This run uses the IHP SG13G2 PDK with a modified .lib file. The gates' delay, capacitance and power values were changed, so the results differ from those of the original IHP SG13G2. The other PDK files (.lef, .gds, wire RC) are unchanged.

**src/rtl/fifo_rd_chk_pkg.sv**
```systemverilog
// Shared types and defaults for the FIFO read-side frame checker.
// Optional stop-on-first-error behaviour is selected with FIFO_RD_CHK_STOP_ON_ERR_EN.
package fifo_rd_chk_pkg;

  typedef enum logic [1:0] {
    IDLE,
    RUN,
    FIN
  } state_t;

  localparam int DEFAULT_W     = 16;
  localparam int DEFAULT_STEP  = 5;
  localparam int DEFAULT_LEN_W = 8;

  localparam logic [DEFAULT_LEN_W-1:0] ERR_IDX_NONE = '1;

endpackage

```
**src/rtl/fifo_rd_chk_patgen.sv**
```systemverilog
// Running expected-value generator: holds i*STEP mod 2^W as an accumulator,
// so the checker never needs a multiplier.
module fifo_rd_chk_patgen
  import fifo_rd_chk_pkg::*;
#(
  parameter int W    = DEFAULT_W,
  parameter int STEP = DEFAULT_STEP
) (
  input  logic         read_clk,
  input  logic         reset_n,
  input  logic         clear,
  input  logic         advance,
  output logic [W-1:0] exp_val
);

  logic [W-1:0] exp_val_d;
  logic [W-1:0] exp_val_q;

  always_comb begin
    exp_val_d = exp_val_q;
    if (clear) begin
      exp_val_d = '0;
    end else if (advance) begin
      exp_val_d = exp_val_q + W'(STEP);
    end
  end

  always_ff @(posedge read_clk or negedge reset_n) begin
    if (!reset_n) begin
      exp_val_q <= '0;
    end else begin
      exp_val_q <= exp_val_d;
    end
  end

  assign exp_val = exp_val_q;

endmodule

```
**config.mk**
```make
export PLATFORM = ihp-sg13g2
export DESIGN_NAME = fifo_rd_chk_patgen
export DESIGN_NICKNAME = d
export VERILOG_FILES = /design/src/rtl/fifo_rd_chk_pkg.sv /design/src/rtl/fifo_rd_chk_patgen.sv
export SDC_FILE = /design/constraint.sdc
export NUM_CORES = 1
export LEC_CHECK = 0
export ABC_AREA = 1
export BUFFER_PORTS_ARGS = -buffer_cell sg13g2_buf_4
export CAP_MARGIN = 20
export CORE_AREA = 20 20 83 86
export CTS_BUF_LIST = sg13g2_buf_4 sg13g2_buf_8
export DETAILED_ROUTE_END_ITERATION = 10
export DIE_AREA = 0 0 103 106
export GPL_ROUTABILITY_DRIVEN = 0
export LIB_FILES = /design/modified/sg13g2_stdcell_typ_1p20V_25C.lib
export SLEW_MARGIN = 20
export SYNTH_ARGS = -nofsm -noshare
export SYNTH_HDL_FRONTEND = slang
export SYNTH_SLANG_ARGS = --single-unit
```
**constraint.sdc**
```tcl
create_clock -name read_clk -period 5 [get_ports read_clk]
set_clock_uncertainty 0.15 [all_clocks]
set_input_delay 0.5 -clock read_clk [delete_from_list [all_inputs] [get_ports read_clk]]
set_output_delay 0.5 -clock read_clk [all_outputs]
set_load 0.03 [all_outputs]
```
**ihp-sg13g2_excerpts/config.mk**
```make
# Some lines of ihp-sg13g2/config.mk
# A value set with ?= is a default, which the design's own settings replace.
export DONT_USE_CELLS += \
sg13g2_lgcp_1 \
sg13g2_sighold \
sg13g2_slgcp_1 \
sg13g2_dfrbp_2
export IO_PLACER_V ?= Metal2
export IO_PLACER_H ?= Metal3
export CORE_MARGIN ?= 17.5
export PLACE_DENSITY ?= 0.65
export MIN_ROUTING_LAYER    ?= Metal2
export MAX_ROUTING_LAYER    ?= Metal5
```
**ihp-sg13g2_excerpts/tech.lef**
```lef
# Some lines of ihp-sg13g2/lef/sg13g2_tech.lef
LAYER Metal1
  TYPE ROUTING ;
  DIRECTION HORIZONTAL ;
  PITCH 0.42 ;
  WIDTH 0.16 ;
END Metal1
LAYER Metal2
  TYPE ROUTING ;
  DIRECTION VERTICAL ;
  PITCH 0.48 ;
  WIDTH 0.20 ;
END Metal2
LAYER Metal3
  TYPE ROUTING ;
  DIRECTION HORIZONTAL ;
  PITCH 0.42 ;
  WIDTH 0.20 ;
END Metal3
LAYER Metal4
  TYPE ROUTING ;
  DIRECTION VERTICAL ;
  PITCH 0.48 ;
  WIDTH 0.20 ;
END Metal4
LAYER Metal5
  TYPE ROUTING ;
  DIRECTION HORIZONTAL ;
  PITCH 0.42 ;
  WIDTH 0.20 ;
END Metal5
# Some lines of ihp-sg13g2/lef/sg13g2_stdcell.lef
SITE CoreSite
  CLASS CORE ;
  SIZE 0.48 BY 3.78 ;
END CoreSite
```
**ihp-sg13g2_excerpts/setRC.tcl**
```tcl
# Some lines of ihp-sg13g2/setRC.tcl
# kohm/um and pF/um, for estimates until the routed wires are extracted.
set_layer_rc -layer Metal2 -resistance 2.53519E-03 -capacitance 1.69121E-04
set_layer_rc -layer Metal3 -resistance 1.54329E-03 -capacitance 1.82832E-04
set_layer_rc -layer Metal4 -resistance 6.31424E-04 -capacitance 1.66454E-04
set_layer_rc -layer Metal5 -resistance 6.84051E-04 -capacitance 8.57431E-05
set_wire_rc -signal -resistance 2.07259E-03 -capacitance 1.73072E-04
set_wire_rc -clock -resistance 2.48603E-03 -capacitance 1.44812E-04
```
**ihp-sg13g2_excerpts/modified/cells.lib**
```liberty
/* Modified .lib (not the original IHP SG13G2 values) */
/* Excerpt of the modified library that the flow read. It holds, for a selection of cell families,
   the type with the most total area after synthesis of run 1. Some cells of the worst setup path
   after layout of run 1 are included. Some of that path's arcs have their delay table, with only
   the index points near the path's slews and loads. Further tables are examples, with their first
   few index points only. Everything else is left out. */
/* /design/modified/sg13g2_stdcell_typ_1p20V_25C.lib (modified) */
library (sg13g2_stdcell_typ_1p20V_25C) {
  delay_model : table_lookup;
  capacitive_load_unit (1,pf);
  leakage_power_unit : "1pW";
  time_unit : "1ns";
  voltage_unit : "1V";
  nom_voltage : 1.2;
  power_lut_template (POWER_7x7ds1) {
    variable_1 : input_transition_time;
    variable_2 : total_output_net_capacitance;
  }
  lu_table_template (TIMING_DELAY_7x7ds1) {
    variable_1 : input_net_transition;
    variable_2 : total_output_net_capacitance;
  }
  power_lut_template (passive_POWER_7x1ds1) {
    variable_1 : input_transition_time;
  }
  cell (sg13g2_a21oi_1) {
    area : 9.072;
    cell_leakage_power : 152.254;
    pin (Y) {
      direction : "output";
      function : "!((A1*A2)+B1)";
      timing () {
        related_pin : "A1";
        timing_sense : negative_unate;
        timing_type : combinational;
        cell_rise (TIMING_DELAY_7x7ds1) {
          index_1 ("0.0186, 0.0966, 0.174");
          index_2 ("0.001, 0.0234, 0.039");
          values ( \
            "0.064267, 0.244823, 0.368168", \
            "0.0995275, 0.289292, 0.413218", \
            "0.118829, 0.326679, 0.452182" \
          );
        }
      }
    }
    pin (A1) {
      direction : "input";
      capacitance : 0.00256183;
      rise_capacitance : 0.00253803;
      fall_capacitance : 0.00258563;
    }
    pin (A2) {
      direction : "input";
      capacitance : 0.00259207;
      rise_capacitance : 0.00263145;
      fall_capacitance : 0.00255269;
    }
    pin (B1) {
      direction : "input";
      capacitance : 0.00244655;
      rise_capacitance : 0.00250648;
      fall_capacitance : 0.00238662;
    }
  }
  cell (sg13g2_and3_1) {
    area : 12.7008;
    cell_leakage_power : 167.195;
    pin (X) {
      direction : "output";
      function : "(A*B*C)";
      timing () {
        related_pin : "A";
        timing_sense : positive_unate;
        timing_type : combinational;
        cell_rise (TIMING_DELAY_7x7ds1) {
          index_1 ("0.0186, 0.0966");
          index_2 ("0.001, 0.0234");
          values ( \
            "0.139346, 0.256537", \
            "0.188635, 0.306618" \
          );
        }
      }
    }
    pin (A) {
      direction : "input";
      capacitance : 0.00268786;
      rise_capacitance : 0.00268032;
      fall_capacitance : 0.0026954;
    }
    pin (B) {
      direction : "input";
      capacitance : 0.00266527;
      rise_capacitance : 0.00270992;
      fall_capacitance : 0.00262063;
    }
    pin (C) {
      direction : "input";
      capacitance : 0.00267383;
      rise_capacitance : 0.00273121;
      fall_capacitance : 0.00261645;
    }
  }
  cell (sg13g2_buf_1) {
    area : 7.2576;
    cell_leakage_power : 110.317;
    pin (X) {
      direction : "output";
      function : "A";
      timing () {
        related_pin : "A";
        timing_sense : positive_unate;
        timing_type : combinational;
        cell_rise (TIMING_DELAY_7x7ds1) {
          index_1 ("0.0186, 0.0966, 0.174");
          index_2 ("0.001, 0.0234");
          values ( \
            "0.0656052, 0.152216", \
            "0.109526, 0.196981", \
            "0.137, 0.225428" \
          );
        }
      }
    }
    pin (A) {
      direction : "input";
      capacitance : 0.00196915;
      rise_capacitance : 0.00199468;
      fall_capacitance : 0.00194362;
    }
  }
  cell (sg13g2_dfrbpq_1) {
    area : 48.9888;
    cell_leakage_power : 546.252;
    pin (Q) {
      direction : "output";
      function : "IQ";
      timing () {
        related_pin : "CLK";
        timing_sense : non_unate;
        timing_type : rising_edge;
        cell_rise (TIMING_DELAY_7x7ds1) {
          index_1 ("0.0186, 0.0966");
          index_2 ("0.001, 0.0234");
          values ( \
            "0.211021, 0.299101", \
            "0.261742, 0.350598" \
          );
        }
      }
    }
    pin (CLK) {
      direction : "input";
      capacitance : 0.00304665;
      rise_capacitance : 0.00326629;
      fall_capacitance : 0.0027904;
      internal_power () {
        rise_power (passive_POWER_7x1ds1) {
          index_1 ("0.0186, 0.0966");
          values ( \
            "0.00662808, 0.0063963" \
          );
        }
      }
    }
    pin (D) {
      direction : "input";
      capacitance : 0.00156158;
      rise_capacitance : 0.00155048;
      fall_capacitance : 0.00157269;
    }
    pin (RESET_B) {
      direction : "input";
      capacitance : 0.00559533;
      rise_capacitance : 0.00560625;
      fall_capacitance : 0.00558622;
    }
    ff (IQ,IQN) {
      clear : "RESET_B'";
      clocked_on : "CLK";
      next_state : "D";
    }
  }
  cell (sg13g2_inv_1) {
    area : 5.4432;
    cell_leakage_power : 88.8345;
    pin (Y) {
      direction : "output";
      function : "!(A)";
      timing () {
        related_pin : "A";
        timing_sense : negative_unate;
        timing_type : combinational;
        cell_rise (TIMING_DELAY_7x7ds1) {
          index_1 ("0.0186, 0.0966");
          index_2 ("0.001, 0.0234");
          values ( \
            "0.0271454, 0.112064", \
            "0.0525801, 0.16814" \
          );
        }
      }
      internal_power () {
        related_pin : "A";
        rise_power (POWER_7x7ds1) {
          index_1 ("0.0186, 0.0966");
          index_2 ("0.001, 0.0234, 0.039");
          values ( \
            "0.00116914, 0.00150345, 0.00149885", \
            "0.0011688, 0.00131735, 0.00137638" \
          );
        }
      }
    }
    pin (A) {
      direction : "input";
      capacitance : 0.00220794;
      rise_capacitance : 0.00224778;
      fall_capacitance : 0.0021681;
    }
  }
  cell (sg13g2_nand2_2) {
    area : 10.8864;
    cell_leakage_power : 229.651;
    pin (Y) {
      direction : "output";
      function : "!(A*B)";
      timing () {
        related_pin : "B";
        timing_sense : negative_unate;
        timing_type : combinational;
        cell_fall (TIMING_DELAY_7x7ds1) {
          index_1 ("0.0186, 0.0966, 0.174, 0.3294");
          index_2 ("0.001, 0.0468");
          values ( \
            "0.069092, 0.274361", \
            "0.118152, 0.350515", \
            "0.145696, 0.415508", \
            "0.180122, 0.522212" \
          );
        }
      }
    }
    pin (A) {
      direction : "input";
      capacitance : 0.00430555;
      rise_capacitance : 0.00437685;
      fall_capacitance : 0.00423425;
    }
    pin (B) {
      direction : "input";
      capacitance : 0.00439911;
      rise_capacitance : 0.00458328;
      fall_capacitance : 0.00421494;
    }
  }
  cell (sg13g2_nand3_1) {
    area : 9.072;
    pin (Y) {
      direction : "output";
      function : "!(A*B*C)";
      timing () {
        related_pin : "B";
        timing_sense : negative_unate;
        timing_type : combinational;
        cell_fall (TIMING_DELAY_7x7ds1) {
          index_1 ("0.0966, 0.174");
          index_2 ("0.001, 0.0234, 0.039");
          values ( \
            "0.16336, 0.459514, 0.652062", \
            "0.19866, 0.524499, 0.720409" \
          );
        }
      }
    }
    pin (A) {
      direction : "input";
      capacitance : 0.00221742;
      rise_capacitance : 0.00224512;
      fall_capacitance : 0.00218973;
    }
    pin (B) {
      direction : "input";
      capacitance : 0.00231731;
      rise_capacitance : 0.00239848;
      fall_capacitance : 0.00223613;
    }
    pin (C) {
      direction : "input";
      capacitance : 0.00229396;
      rise_capacitance : 0.00238719;
      fall_capacitance : 0.00220073;
    }
  }
  cell (sg13g2_nor2_1) {
    area : 7.2576;
    cell_leakage_power : 89.5574;
    pin (Y) {
      direction : "output";
      function : "!(A+B)";
      timing () {
        related_pin : "B";
        timing_sense : negative_unate;
        timing_type : combinational;
        cell_rise (TIMING_DELAY_7x7ds1) {
          index_1 ("0.3294, 0.6408, 1.263");
          index_2 ("0.001, 0.0234");
          values ( \
            "0.147937, 0.498324", \
            "0.186302, 0.646694", \
            "0.236543, 0.850423" \
          );
        }
      }
      internal_power () {
        related_pin : "B";
        rise_power (POWER_7x7ds1) {
          index_1 ("0.0186, 0.0966, 0.174");
          index_2 ("0.001, 0.0234");
          values ( \
            "0.00120234, 0.00142722", \
            "0.00115744, 0.00129088", \
            "0.00124038, 0.00127898" \
          );
        }
      }
    }
    pin (A) {
      direction : "input";
      capacitance : 0.00297987;
      rise_capacitance : 0.00295194;
      fall_capacitance : 0.0030078;
    }
    pin (B) {
      direction : "input";
      capacitance : 0.00286068;
      rise_capacitance : 0.00293291;
      fall_capacitance : 0.00278843;
    }
  }
}
```
Results with the modified .lib:
# [The excerpt's cells in the synthesized netlist of run 1]
[synth_cells_by_type] cell="dfrbpq_1" count=16 area_um2=783.8
[synth_cells_by_type] cell="nor2_1" count=20 area_um2=145.2
[synth_cells_by_type] cell="inv_1" count=16 area_um2=87.1
[synth_cells_by_type] cell="nand2_2" count=3 area_um2=32.7
[synth_cells_by_type] cell="a21oi_1" count=3 area_um2=27.2
[synth_cells_by_type] cell="buf_1" count=2 area_um2=14.5
[synth_cells_by_type] cell="and3_1" count=1 area_um2=12.7
[synth_cells_by_type] cell="nand3_1" count=1 area_um2=9.1
[synth_cells_by_type] cell="other types (9)" count=28 area_um2=301.2
[synth_cells_by_type] cell="all cells" count=90 area_um2=1413.4

# [Cell delays on the worst setup path of the routed design of run 1]
# Extracted parasitics: loads include the wires, and delays are computed at the effective capacitance, not at the whole load.
[layout_launch] path_kind="flip-flop to flip-flop" launch_clock_arrival_ns=0.2451
[layout_arcs] cell="dfrbpq_1" pins="CLK to Q" edges="rise to rise" wire_delay_in_ns=0.0000 input_slew_ns=0.0477 load_pF=0.0164 cell_delay_ns=0.2906
[layout_arcs] cell="nand2_2" pins="B to Y" edges="rise to fall" wire_delay_in_ns=0.0000 input_slew_ns=0.1008 load_pF=0.0085 cell_delay_ns=0.1581
[layout_arcs] cell="nor2_2" pins="A to Y" edges="fall to rise" wire_delay_in_ns=0.0001 input_slew_ns=0.1068 load_pF=0.0072 cell_delay_ns=0.1441
[layout_arcs] cell="nand3_1" pins="B to Y" edges="rise to fall" wire_delay_in_ns=0.0001 input_slew_ns=0.0984 load_pF=0.0131 cell_delay_ns=0.3244
[layout_arcs] cell="nor3_2" pins="C to Y" edges="fall to rise" wire_delay_in_ns=0.0002 input_slew_ns=0.2835 load_pF=0.0155 cell_delay_ns=0.3026
[layout_arcs] cell="nand4_1" pins="A to Y" edges="rise to fall" wire_delay_in_ns=0.0001 input_slew_ns=0.2707 load_pF=0.0158 cell_delay_ns=0.5459
[layout_arcs] cell="nor2_1" pins="B to Y" edges="fall to rise" wire_delay_in_ns=0.0002 input_slew_ns=0.4802 load_pF=0.0062 cell_delay_ns=0.2602
[layout_arcs] cell="nor3_2" pins="B to Y" edges="rise to fall" wire_delay_in_ns=0.0000 input_slew_ns=0.2327 load_pF=0.0020 cell_delay_ns=0.1320
[layout_capture] t_arrival_ns=2.4038 required_ns=4.9182 path_slack_ns=2.5145

Results with the modified .lib:
==> results of run 1 <==
## logic make-up after synthesis
family	share of synthesized area
AOI/OAI and AO/OA	0.0295
and+or+nand+nor	0.344
buffers and inverters	0.0719
DFF	0.555
## final timing paths
path                                   from           to  slack, ns  depth (start not counted)
worst max-delay path             exp_val[4]  exp_val[14]       2.51                          7
worst min-delay path                  clear   exp_val[8]       0.30                          2
worst max register to register   exp_val[4]  exp_val[14]       2.51                          7
worst min register to register  exp_val[14]  exp_val[14]       0.33                          2
max in group asynchronous           reset_n   exp_val[0]       3.92                          2
min in group asynchronous           reset_n   exp_val[8]       0.37                          1
## metrics by stage
step,cell area [µm²],total power [mW],utilization
2_1_floorplan,1410,0.114,-
3_3_place_gp,1700,0.121,0.451
3_5_place_dp,1700,0.121,0.451
4_1_cts,1780,0.183,0.471
5_1_grt,1780,0.188,0.471
6_report,1780,0.179,0.471
## report_power, final
part           switching (mW)  internal (mW)
clock network          0.0279         0.0317
registers             0.00161          0.105
logic                 0.00830        0.00455
## cell type report
cell class,instances,area share
repair buffers,23,0.172
multi-input cells,56,0.297
flip-flops and latches,16,0.441
clock buffers,5,0.0409
inverters,16,0.0490
## synth_stat cells
cell	count	share of area
and2_1	1	0.0064
dfrbpq_1	16	0.55
nand2_1	1	0.0051
nor2_1	20	0.10
nor2b_2	1	0.0090
a21oi_2	1	0.010
nand2_2	3	0.023
a21oi_1	3	0.019
nor3_2	5	0.058
nor3_1	16	0.10
nand4_1	1	0.0077
nand3_1	1	0.0064
nor2b_1	1	0.0064
nor2_2	1	0.0077
buf_1	2	0.010
inv_1	16	0.062
and3_1	1	0.0090
## metal layers
metal | vias to the layer above | global-route usage | part of all wire | wire length [µm]
Metal5 | - | 0 | 0 | 0
Metal4 | 0 | 0 | 0.012 | 28
Metal3 | 4 | 0.0560 | 0.43 | 1020
Metal2 | 271 | 0.0892 | 0.56 | 1320
Metal1 | 355 | - | - | -
==> impl_metrics.sql, run 1 <==
INSERT INTO impl_metrics (metric_group, metric, value, unit) VALUES
('worst_setup_path', 'path_common_cell', 'nor3_2', ''),
('global_route', 'antenna_found_initial', '0', ''),
('sta', 'report.final.hold_viol_count', '0', ''),
('cts', 'clk_pin_slew_worst_paths', '0.05', 'ns'),
('global_route', 'grt_pass1_wl', '4010', 'µm'),
('floorplan', 'num_tap_cells', '0', ''),
('synthesis', 'post_synth_inst_count', '90', ''),
('placed_design', 'pre_cts_worst_setup_slack', '2.26', 'ns'),
('worst_setup_path', 'path_max_fanout', '4', ''),
('cells_and_area', 'ant_diodes', '0', ''),
('worst_setup_path', 'cpMaxStageDelayCell', 'nand4_1', ''),
('cts', 'cts_tree', 'built', ''),
('synthesis', 'yosys_register_bits', '16', ''),
('sta', 'clock.fmax', '402', 'MHz'),
('detailed_routing', 'wire_per_inst', '20.5', 'µm'),
('floorplan', 'core', '3770', 'µm²'),
('sta', 'min_period_over_period', '0.497', ''),
('sta', 'layout_setup_ws', '2.51', 'ns'),
('detailed_routing', 'via_count_of_the_routed_design', '630', ''),
('cells_and_area', 'regArea', '784', 'µm²'),
('synthesis', 'synth_cell_type_count', '17', ''),
('sta', 'max_fanout_violation_count', '0', ''),
('cts', 'clock-sinks', '16', ''),
('cts', 'worstSkewPairLatency', '0.25', 'ns'),
('sta', 'worst_slew_slack_as_a_fraction_of_its_limit', '0.808', ''),
('cells_and_area', 'layout_commonest_cell', 'buf_4', ''),
('detailed_routing', 'detailedRoute.firstIterationViolations', '33', ''),
('sta', 'final.setup.tns', '0', 'ns'),
('placed_design', 'dp_hpwl', '1930', 'µm'),
('worst_setup_path', 'setup.worst_path.start_class', 'register', ''),
('synthesis', 'post_syn_area', '1410', 'µm²'),
('sta', 'slew_viol_final', '0', ''),
('worst_setup_path', 'endpoint_kind', 'register', ''),
('placed_design', 'placement.io_buffers', '19', ''),
('power', 'power-per-cell-area', '101', 'nW/µm²'),
('synthesis', 'synthesis.nets', '94', ''),
('cts', 'cts.path.max_buffers', '2', ''),
('worst_setup_path', 'path_class', 'register to register', ''),
('floorplan', 'floorplan.initialDensity', '0.375', ''),
('worst_setup_path', 'crit_path_cell_trace', 'nand2_2 -> nor2_2 -> nand3_1 -> nor3_2 -> nand4_1 -> nor2_1 -> nor3_2', ''),
('global_route', 'grt_start_max_net_pins', '9', ''),
('cts', 'postCtsSetupBuffers', '0', ''),
('detailed_routing', 'vias_per_cell', '5.43', ''),
('cts', 'clk_root_buffer_cell', 'buf_4', ''),
('floorplan', 'die_span_in_y', '106', 'µm'),
('global_route', 'grt_overflow', '0', ''),
('sta', 'report.final.setup_viol', '0', ''),
('run', 'cap_viol_max_count', '0', ''),
('sta', 'fin_hold_ws', '0.304', 'ns'),
('synthesis', 'syn_avg_cell_area', '15.7', 'µm²'),
('power', 'power.ir.vdd_worst', '0.00101', 'V'),
('status', 'status', 'complete, no violations', ''),
('cts', 'number_of_buffers_inserted_during_clock_tree_synthesis', '5', ''),
('cts', 'cts_repair_resize_count', '0', ''),
('detailed_routing', 'aggregate_routed_wire_length', '2370', 'µm'),
('synthesis', 'synth_seq_area_share', '0.555', ''),
('cells_and_area', 'fin_cells', '116', ''),
('cells_and_area', 'multi_input_area', '528', 'µm²'),
('placed_design', 'post-place-cells', '111', ''),
('worst_setup_path', 'cp.arrival', '2.40', 'ns'),
('global_route', 'grt_use_total', '0.0351', ''),
('synthesis', 'synth_warnings', '1', ''),
('floorplan', 'num_rows', '16', ''),
('sta', 'rsz0062_at_grt', 'no', ''),
('worst_setup_path', 'crit_family', 'simple AND/OR/NAND/NOR gates', ''),
('worst_setup_path', 'worst-path-buf-inv', '0', ''),
('cells_and_area', 'layout_fillers', '234', ''),
('sta', 'worstMarginPinSlew', '0.480', 'ns'),
('hold_path', 'min_path_type', 'input port to register', ''),
('cells_and_area', 'most_frequent_cells_in_the_layout', 'buf_4, nor2_1, inv_1, nor3_1, dfrbpq_1', ''),
('floorplan', 'io-pin-count', '20', '');
No activity file was read; power rests on OpenSTA's default activity.
==> run 2, diff against run 1 <==
ABC_AREA = 0   (was 1)
clock period = 2.6 ns   (was 5 ns; I/O delays follow)
Results with the modified .lib:
==> run 2 against run 1 <==
Against the previous run:
- critical path depth is 3 lower
- hold slack worse by 0.22 ns
- non-clock buffer count is 1 higher
- routed wire length is 6.4% higher
- global-route usage is 0.058 points lower
- clock power is 93% higher
- synthesized area is 1.9% higher
- die area stayed put
- critical path type unchanged
- largest power group unchanged
==> impl_metrics.sql, run 2 <==
INSERT INTO impl_metrics (metric_group, metric, value, unit) VALUES
('status', 'status', 'complete, no violations', ''),
('global_route', 'antenna_found_initial', '0', ''),
('worst_setup_path', 'endpoint_kind', 'register', ''),
('worst_setup_path', 'crit_family', 'simple AND/OR/NAND/NOR gates', ''),
('detailed_routing', 'wire_per_inst', '24.0', 'µm'),
('floorplan', 'num_tap_cells', '0', ''),
('detailed_routing', 'vias_per_cell', '5.73', ''),
('worst_setup_path', 'cp.arrival', '1.93', 'ns'),
('floorplan', 'die_span_in_y', '106', 'µm'),
('placed_design', 'dp_hpwl', '1990', 'µm'),
('synthesis', 'synthFlopType', 'dfrbpq_1', ''),
('cts', 'cts_hold_repair.buffers', '0', ''),
('synthesis', 'synth.cells.most_frequent', 'dfrbpq_1, nor2_1, xnor2_1, nand3_1, xor2_1', ''),
('worst_setup_path', 'cpMaxStageDelayCell', 'nand4_1', ''),
('floorplan', 'floorplan.initialDensity', '0.382', ''),
('detailed_routing', 'wl_metal2', '1460', 'µm'),
('cts', 'postCtsSetupBuffers', '0', ''),
('cells_and_area', 'largest_register_ffs', '16', ''),
('detailed_routing', 'drc', '0', ''),
('cells_and_area', 'most_frequent_cells_in_the_layout', 'buf_4, nor2_1, dfrbpq_1', ''),
('detailed_routing', 'antenna_left', '0', ''),
('sta', 'slew_viol_final', '0', ''),
('synthesis', 'synthTopCellsByArea', 'dfrbpq_1, xnor2_1, nor2_1', ''),
('synthesis', 'yosys_register_bits', '16', ''),
('synthesis', 'synthesis.nets', '83', ''),
('sta', 'final.setup.tns', '0', 'ns'),
('sta', 'max_fanout_violation_count', '0', ''),
('worst_setup_path', 'crit_required', '2.52', 'ns'),
('synthesis', 'post_syn_area', '1440', 'µm²'),
('synthesis', 'post_synth_inst_count', '79', ''),
('cts', 'cts_tree', 'built', ''),
('hold_path', 'min_path_type', 'input port to register', ''),
('cells_and_area', 'layout_commonest_cell', 'buf_4', ''),
('worst_setup_path', 'setup.worst_path.start_class', 'register', ''),
('global_route', 'grt_overflow', '0', ''),
('power', 'power.ir.vdd_worst', '0.000787', 'V'),
('power', 'static-leakage-power', '121', 'nW'),
('sta', 'rsz0062_at_grt', 'no', ''),
('floorplan', 'num_rows', '16', ''),
('sta', 'report.final.setup_viol', '0', ''),
('cts', 'cts.path.max_buffers', '2', ''),
('worst_setup_path', 'path_class', 'register to register', ''),
('power', 'power-per-cell-area', '197', 'nW/µm²'),
('global_route', 'grt_pass1_wl', '3980', 'µm'),
('cts', 'clock-sinks', '16', ''),
('run', 'cap_viol_max_count', '0', ''),
('worst_setup_path', 'path_max_fanout', '5', ''),
('floorplan', 'io-pin-count', '20', ''),
('cells_and_area', 'area_growth_syn_to_layout', '25.2', '%'),
('worst_setup_path', 'crit_path_cell_trace', 'nand4_1 -> nor4_2 -> nand3_1 -> a21oi_1', ''),
('sta', 'worstMarginPinSlew', '0.498', 'ns'),
('floorplan', 'core', '3770', 'µm²'),
('sta', 'report.final.hold_viol_count', '0', ''),
('detailed_routing', 'aggregate_routed_wire_length', '2530', 'µm'),
('cts', 'clk_pin_slew_worst_paths', '0.05', 'ns'),
('synthesis', 'synth_seq_area_share', '0.544', ''),
('cells_and_area', 'final_layout_size_suffix_gt1_frac', '0.248', ''),
('sta', 'clock.fmax', '496', 'MHz'),
('detailed_routing', 'detailedRoute.firstPassIterationCount', '3', ''),
('sta', 'min_period_over_period', '0.775', ''),
('synthesis', 'netlist.top_cell.by_area', 'dfrbpq_1', ''),
('worst_setup_path', 'timing.critical_path.slowest_cell_delay', '0.52', 'ns'),
('synthesis', 'synth_warnings', '1', ''),
('placed_design', 'placement.io_buffers', '19', ''),
('worst_setup_path', 'worst-path-buf-inv', '0', ''),
('synthesis', 'syn_avg_cell_area', '18.2', 'µm²'),
('cts', 'cts_repair_resize_count', '0', ''),
('cells_and_area', 'ant_diodes', '0', ''),
('detailed_routing', 'detailedRoute.firstIterationViolations', '51', ''),
('cts', 'htree_num_levels', '2', ''),
('cells_and_area', 'layout.nets', '111', ''),
('cts', 'number_of_buffers_inserted_during_clock_tree_synthesis', '5', ''),
('sta', 'period_minus_slack', '2.02', 'ns'),
('detailed_routing', 'metal3_length', '1060', 'µm'),
('synthesis', 'synth_cell_type_count', '18', ''),
('floorplan', 'chipWidth', '103', 'µm'),
('cts', 'clk_root_buffer_cell', 'buf_4', ''),
('global_route', 'grt_pass1_vias', '637', ''),
('global_route', 'grt_start_max_net_pins', '9', ''),
('sta', 'worst_slew_slack_as_a_fraction_of_its_limit', '0.801', ''),
('floorplan', 'fp.dieArea', '10900', 'µm²'),
('global_route', 'grt_use_total', '0.0345', ''),
('detailed_routing', 'via_count_of_the_routed_design', '602', ''),
('detailed_routing', 'routed-wl-metal4', '4', 'µm'),
('synthesis', 'netlist.area_leader.share', '0.544', ''),
('cts', 'worstSkewPairLatency', '0.24', 'ns'),
('sta', 'fin_hold_ws', '0.0852', 'ns');
[run 2: area by class of cell]
| cell class | instances | area [µm²] |
|---|---|---|
| Fill cell | 238 | 1970 |
| Sequential cell | 16 | 784 |
| Multi-Input combinational cell | 57 | 619 |
| Timing Repair Buffer | 24 | 312 |
| Clock buffer | 5 | 72.6 |
| Inverter | 3 | 16.3 |
[run 2: where the power goes]
part	total (mW)	internal, mW	switching, mW
sequential	0.209	0.204	0.00498
clock	0.115	0.0610	0.0538
combinational	0.0323	0.0111	0.0212
total	0.356	0.276	0.0800
[run 2: worst paths after layout]
path	start	end	slack, ns	cells past startpoint
setup / recovery	exp_val[8]	exp_val[15]	0.58	4
hold / removal	clear	exp_val[9]	0.09	2
setup reg to reg	exp_val[8]	exp_val[15]	0.58	4
hold reg to reg	exp_val[13]	exp_val[13]	0.36	2
max in group asynchronous	reset_n	exp_val[5]	1.76	2
min in group asynchronous	reset_n	exp_val[12]	0.47	2
[run 2: kinds of logic after synthesis]
logic type	Yosys count	share of synthesized area
muxes	1	0.0126
AOI/OAI and AO/OA	5	0.0365
buffers and inverters	6	0.0264
xor gates and xnor gates	14	0.141
and+or+nand+nor	37	0.239
DFF	16	0.544
[run 2: per-stage QoR]
stage / cell area (µm²) / util / instances / setup WS (ns) / total power, mW
after floorplan: 1440 / - / 79 / 0.618 / 0.227
after global placement: 1730 / 0.459 / 100 / 0.676 / 0.244
after detailed placement: 1730 / 0.459 / 100 / 0.620 / 0.245
after CTS: 1800 / 0.478 / 105 / 0.590 / 0.360
after global routing: 1800 / 0.478 / 105 / 0.431 / 0.372
final: 1800 / 0.478 / 105 / 0.585 / 0.356
[run 2: layer usage]
metal | GRT usage | part of all wire | vias up
Metal1 | - | - | 338
Metal2 | 0.0869 | 0.58 | 262
Metal3 | 0.0556 | 0.42 | 2
Metal4 | 0 | 0.0016 | 0
Metal5 | 0 | 0 | -
==> run 3, diff against run 2 <==
clock period = 1.83 ns   (was 2.6 ns; I/O delays follow)
Results with the modified .lib:
==> run 3 against run 2 <==
Against the previous run:
- first-iteration DRC count fell by 45%
- hold slack improved by 0.0057 ns
- count of clock-buffer cells in the layout did not move
- power increased by 46%
- critical path type unchanged
- largest power group unchanged
- highest routed layer unchanged
==> impl_metrics.sql, run 3 (same netlist as run 2, synthesis figures left out) <==
INSERT INTO impl_metrics (metric_group, metric, value, unit) VALUES
('status', 'status', 'complete, no violations', ''),
('floorplan', 'floorplan.initialDensity', '0.382', ''),
('detailed_routing', 'wire_per_inst', '22.3', 'µm'),
('cells_and_area', 'layout.nets', '117', ''),
('worst_setup_path', 'crit_required', '1.75', 'ns'),
('detailed_routing', 'via_count_of_the_routed_design', '633', ''),
('worst_setup_path', 'timing.critical_path.slowest_cell_delay', '0.44', 'ns'),
('power', 'power.ir.vdd_worst', '0.00182', 'V'),
('worst_setup_path', 'crit_path_cell_trace', 'nand4_1 -> buf_2 -> or4_1 -> xor2_1 -> nor2_1', ''),
('placed_design', 'post-place-cells', '103', ''),
('cts', 'htree_num_levels', '2', ''),
('cells_and_area', 'layout_fillers', '225', ''),
('sta', 'max_fanout_violation_count', '0', ''),
('floorplan', 'fp.dieArea', '10900', 'µm²'),
('hold_path', 'whs_path_depth', '3', ''),
('sta', 'fin_hold_ws', '0.0910', 'ns'),
('detailed_routing', 'vias_per_cell', '5.60', ''),
('cells_and_area', 'final_layout_size_suffix_gt1_frac', '0.336', ''),
('sta', 'min_period_over_period', '0.955', ''),
('hold_path', 'min_path_type', 'input port to register', ''),
('cells_and_area', 'area_growth_syn_to_layout', '31.5', '%'),
('floorplan', 'num_rows', '16', ''),
('floorplan', 'die_span_in_y', '106', 'µm'),
('cts', 'clk_root_buffer_cell', 'buf_4', ''),
('global_route', 'grt_start_max_net_pins', '9', ''),
('cts', 'worstSkewPairLatency', '0.25', 'ns'),
('sta', 'clock.fmax', '572', 'MHz'),
('hold_path', 'min_from', 'advance', ''),
('worst_setup_path', 'reg2reg_depth', '5', ''),
('cells_and_area', 'utilization', '0.502', ''),
('worst_setup_path', 'cpMaxStageDelayCell', 'or4_1', ''),
('cells_and_area', 'largest_register_ffs', '16', ''),
('floorplan', 'core', '3770', 'µm²'),
('global_route', 'grt_use_total', '0.0365', ''),
('global_route', 'grt_pass1_vias', '650', ''),
('detailed_routing', 'antenna_left', '0', ''),
('cells_and_area', 'layout_commonest_cell', 'buf_4', ''),
('worst_setup_path', 'setup.worst_path.start', 'exp_val[5]', ''),
('global_route', 'antenna_found_initial', '0', ''),
('cts', 'cts.path.max_buffers', '2', ''),
('detailed_routing', 'aggregate_routed_wire_length', '2520', 'µm'),
('floorplan', 'num_tap_cells', '0', ''),
('sta', 'report.final.hold_viol_count', '0', ''),
('power', 'static-leakage-power', '121', 'nW'),
('global_route', 'grt_overflow', '0', ''),
('sta', 'report.final.setup_viol', '0', ''),
('placed_design', 'placement.io_buffers', '19', ''),
('sta', 'final.setup.tns', '0', 'ns'),
('cells_and_area', 'most_frequent_cells_in_the_layout', 'buf_4, nor2_1, xnor2_1', ''),
('worst_setup_path', 'endpoint_kind', 'register', ''),
('cells_and_area', 'multi_input_area', '628', 'µm²'),
('cts', 'number_of_buffers_inserted_during_clock_tree_synthesis', '5', ''),
('cts', 'clock-sinks', '16', ''),
('worst_setup_path', 'cp.arrival', '1.67', 'ns'),
('cells_and_area', 'regArea', '798', 'µm²'),
('cts', 'cts_tree', 'built', ''),
('floorplan', 'io-pin-count', '20', ''),
('worst_setup_path', 'setup.worst_path.start_class', 'register', ''),
('floorplan', 'chipWidth', '103', 'µm'),
('sta', 'worstMarginPinSlew', '0.324', 'ns'),
('placed_design', 'dp_hpwl', '1930', 'µm'),
('cells_and_area', 'ant_diodes', '0', ''),
('detailed_routing', 'detailedRoute.firstIterationViolations', '28', ''),
('worst_setup_path', 'path_class', 'register to register', ''),
('worst_setup_path', 'timing.rr.start', 'exp_val[5]', ''),
('sta', 'period_minus_slack', '1.75', 'ns'),
('sta', 'slew_viol_final', '0', ''),
('run', 'cap_viol_max_count', '0', ''),
('sta', 'worst_slew_slack_as_a_fraction_of_its_limit', '0.871', ''),
('detailed_routing', 'drc', '0', ''),
('cts', 'clk_pin_slew_worst_paths', '0.05', 'ns'),
('detailed_routing', 'detailedRoute.firstPassIterationCount', '4', ''),
('worst_setup_path', 'path_max_fanout', '7', ''),
('global_route', 'grt_pass1_wl', '4170', 'µm'),
('power', 'power-per-cell-area', '274', 'nW/µm²'),
('cells_and_area', 'fin_cells', '113', ''),
('sta', 'rsz0062_at_grt', 'yes', '');
==> run 3: cell count changes in the layout (fill, tap and decap cells not counted), sizes merged <==
cell,previous run,this run
dlygate4sd3,0,1
buf,29,34
inv,3,5
==> run 3: final cells by class <==
class | count | area share
timing repair buffer | 30 | 0.194
clock buffer | 5 | 0.0383
inverter | 3 | 0.00862
clock inverter | 2 | 0.00575
sequential | 16 | 0.421
multi-input combinational | 57 | 0.331
==> run 3: path summary, 6_finish.rpt <==
kind / end / slack (ns)
worst max-delay path: exp_val[8] / 0.08
worst min-delay path: exp_val[0] / 0.09
worst max register to register: exp_val[8] / 0.08
worst min register to register: exp_val[10] / 0.34
max in group asynchronous: exp_val[7] / 1.09
min in group asynchronous: exp_val[3] / 0.40
==> run 3: where the power goes <==
part           internal, mW  total, mW  switching (mW)
Clock                0.0893      0.172          0.0826
Sequential            0.290      0.296         0.00603
Combinational        0.0177     0.0501          0.0324
Total                 0.397      0.518           0.121
==> run 3: repair_timing <==
item,CTS,global route
hold endpoints to repair,2,0
setup buffers,0,2
hold buffers,1,0
endpoints found under the setup margin,0,7
gates resized for setup,0,3
==> run 3: worst max-delay path: cells and delay by family (launching register included) <==
kind	cells	cell delay, ns
flip-flops	1	0.26
XOR/XNOR	1	0.18
buffers and inverters	1	0.21
AND/OR/NAND/NOR	3	0.77
==> run 3: metal layers <==
metal | wire [µm] | track usage | share of wire
Metal5 | 0 | 0 | 0
Metal4 | 7 | 0 | 0.0028
Metal3 | 1120 | 0.0563 | 0.45
Metal2 | 1390 | 0.0956 | 0.55
==> run 3: metrics by stage <==
| step | instance area [µm²] | total power [mW] | setup WS, ns |
|---|---|---|---|
| after detailed placement | 1770 | 0.349 | 0.0980 |
| after global routing | 1890 | 0.548 | -0.0738 |
| after CTS | 1870 | 0.526 | 0.0763 |
| final | 1890 | 0.518 | 0.0827 |
| after floorplan | 1460 | 0.324 | 0.0195 |
| after global placement | 1770 | 0.348 | 0.105 |
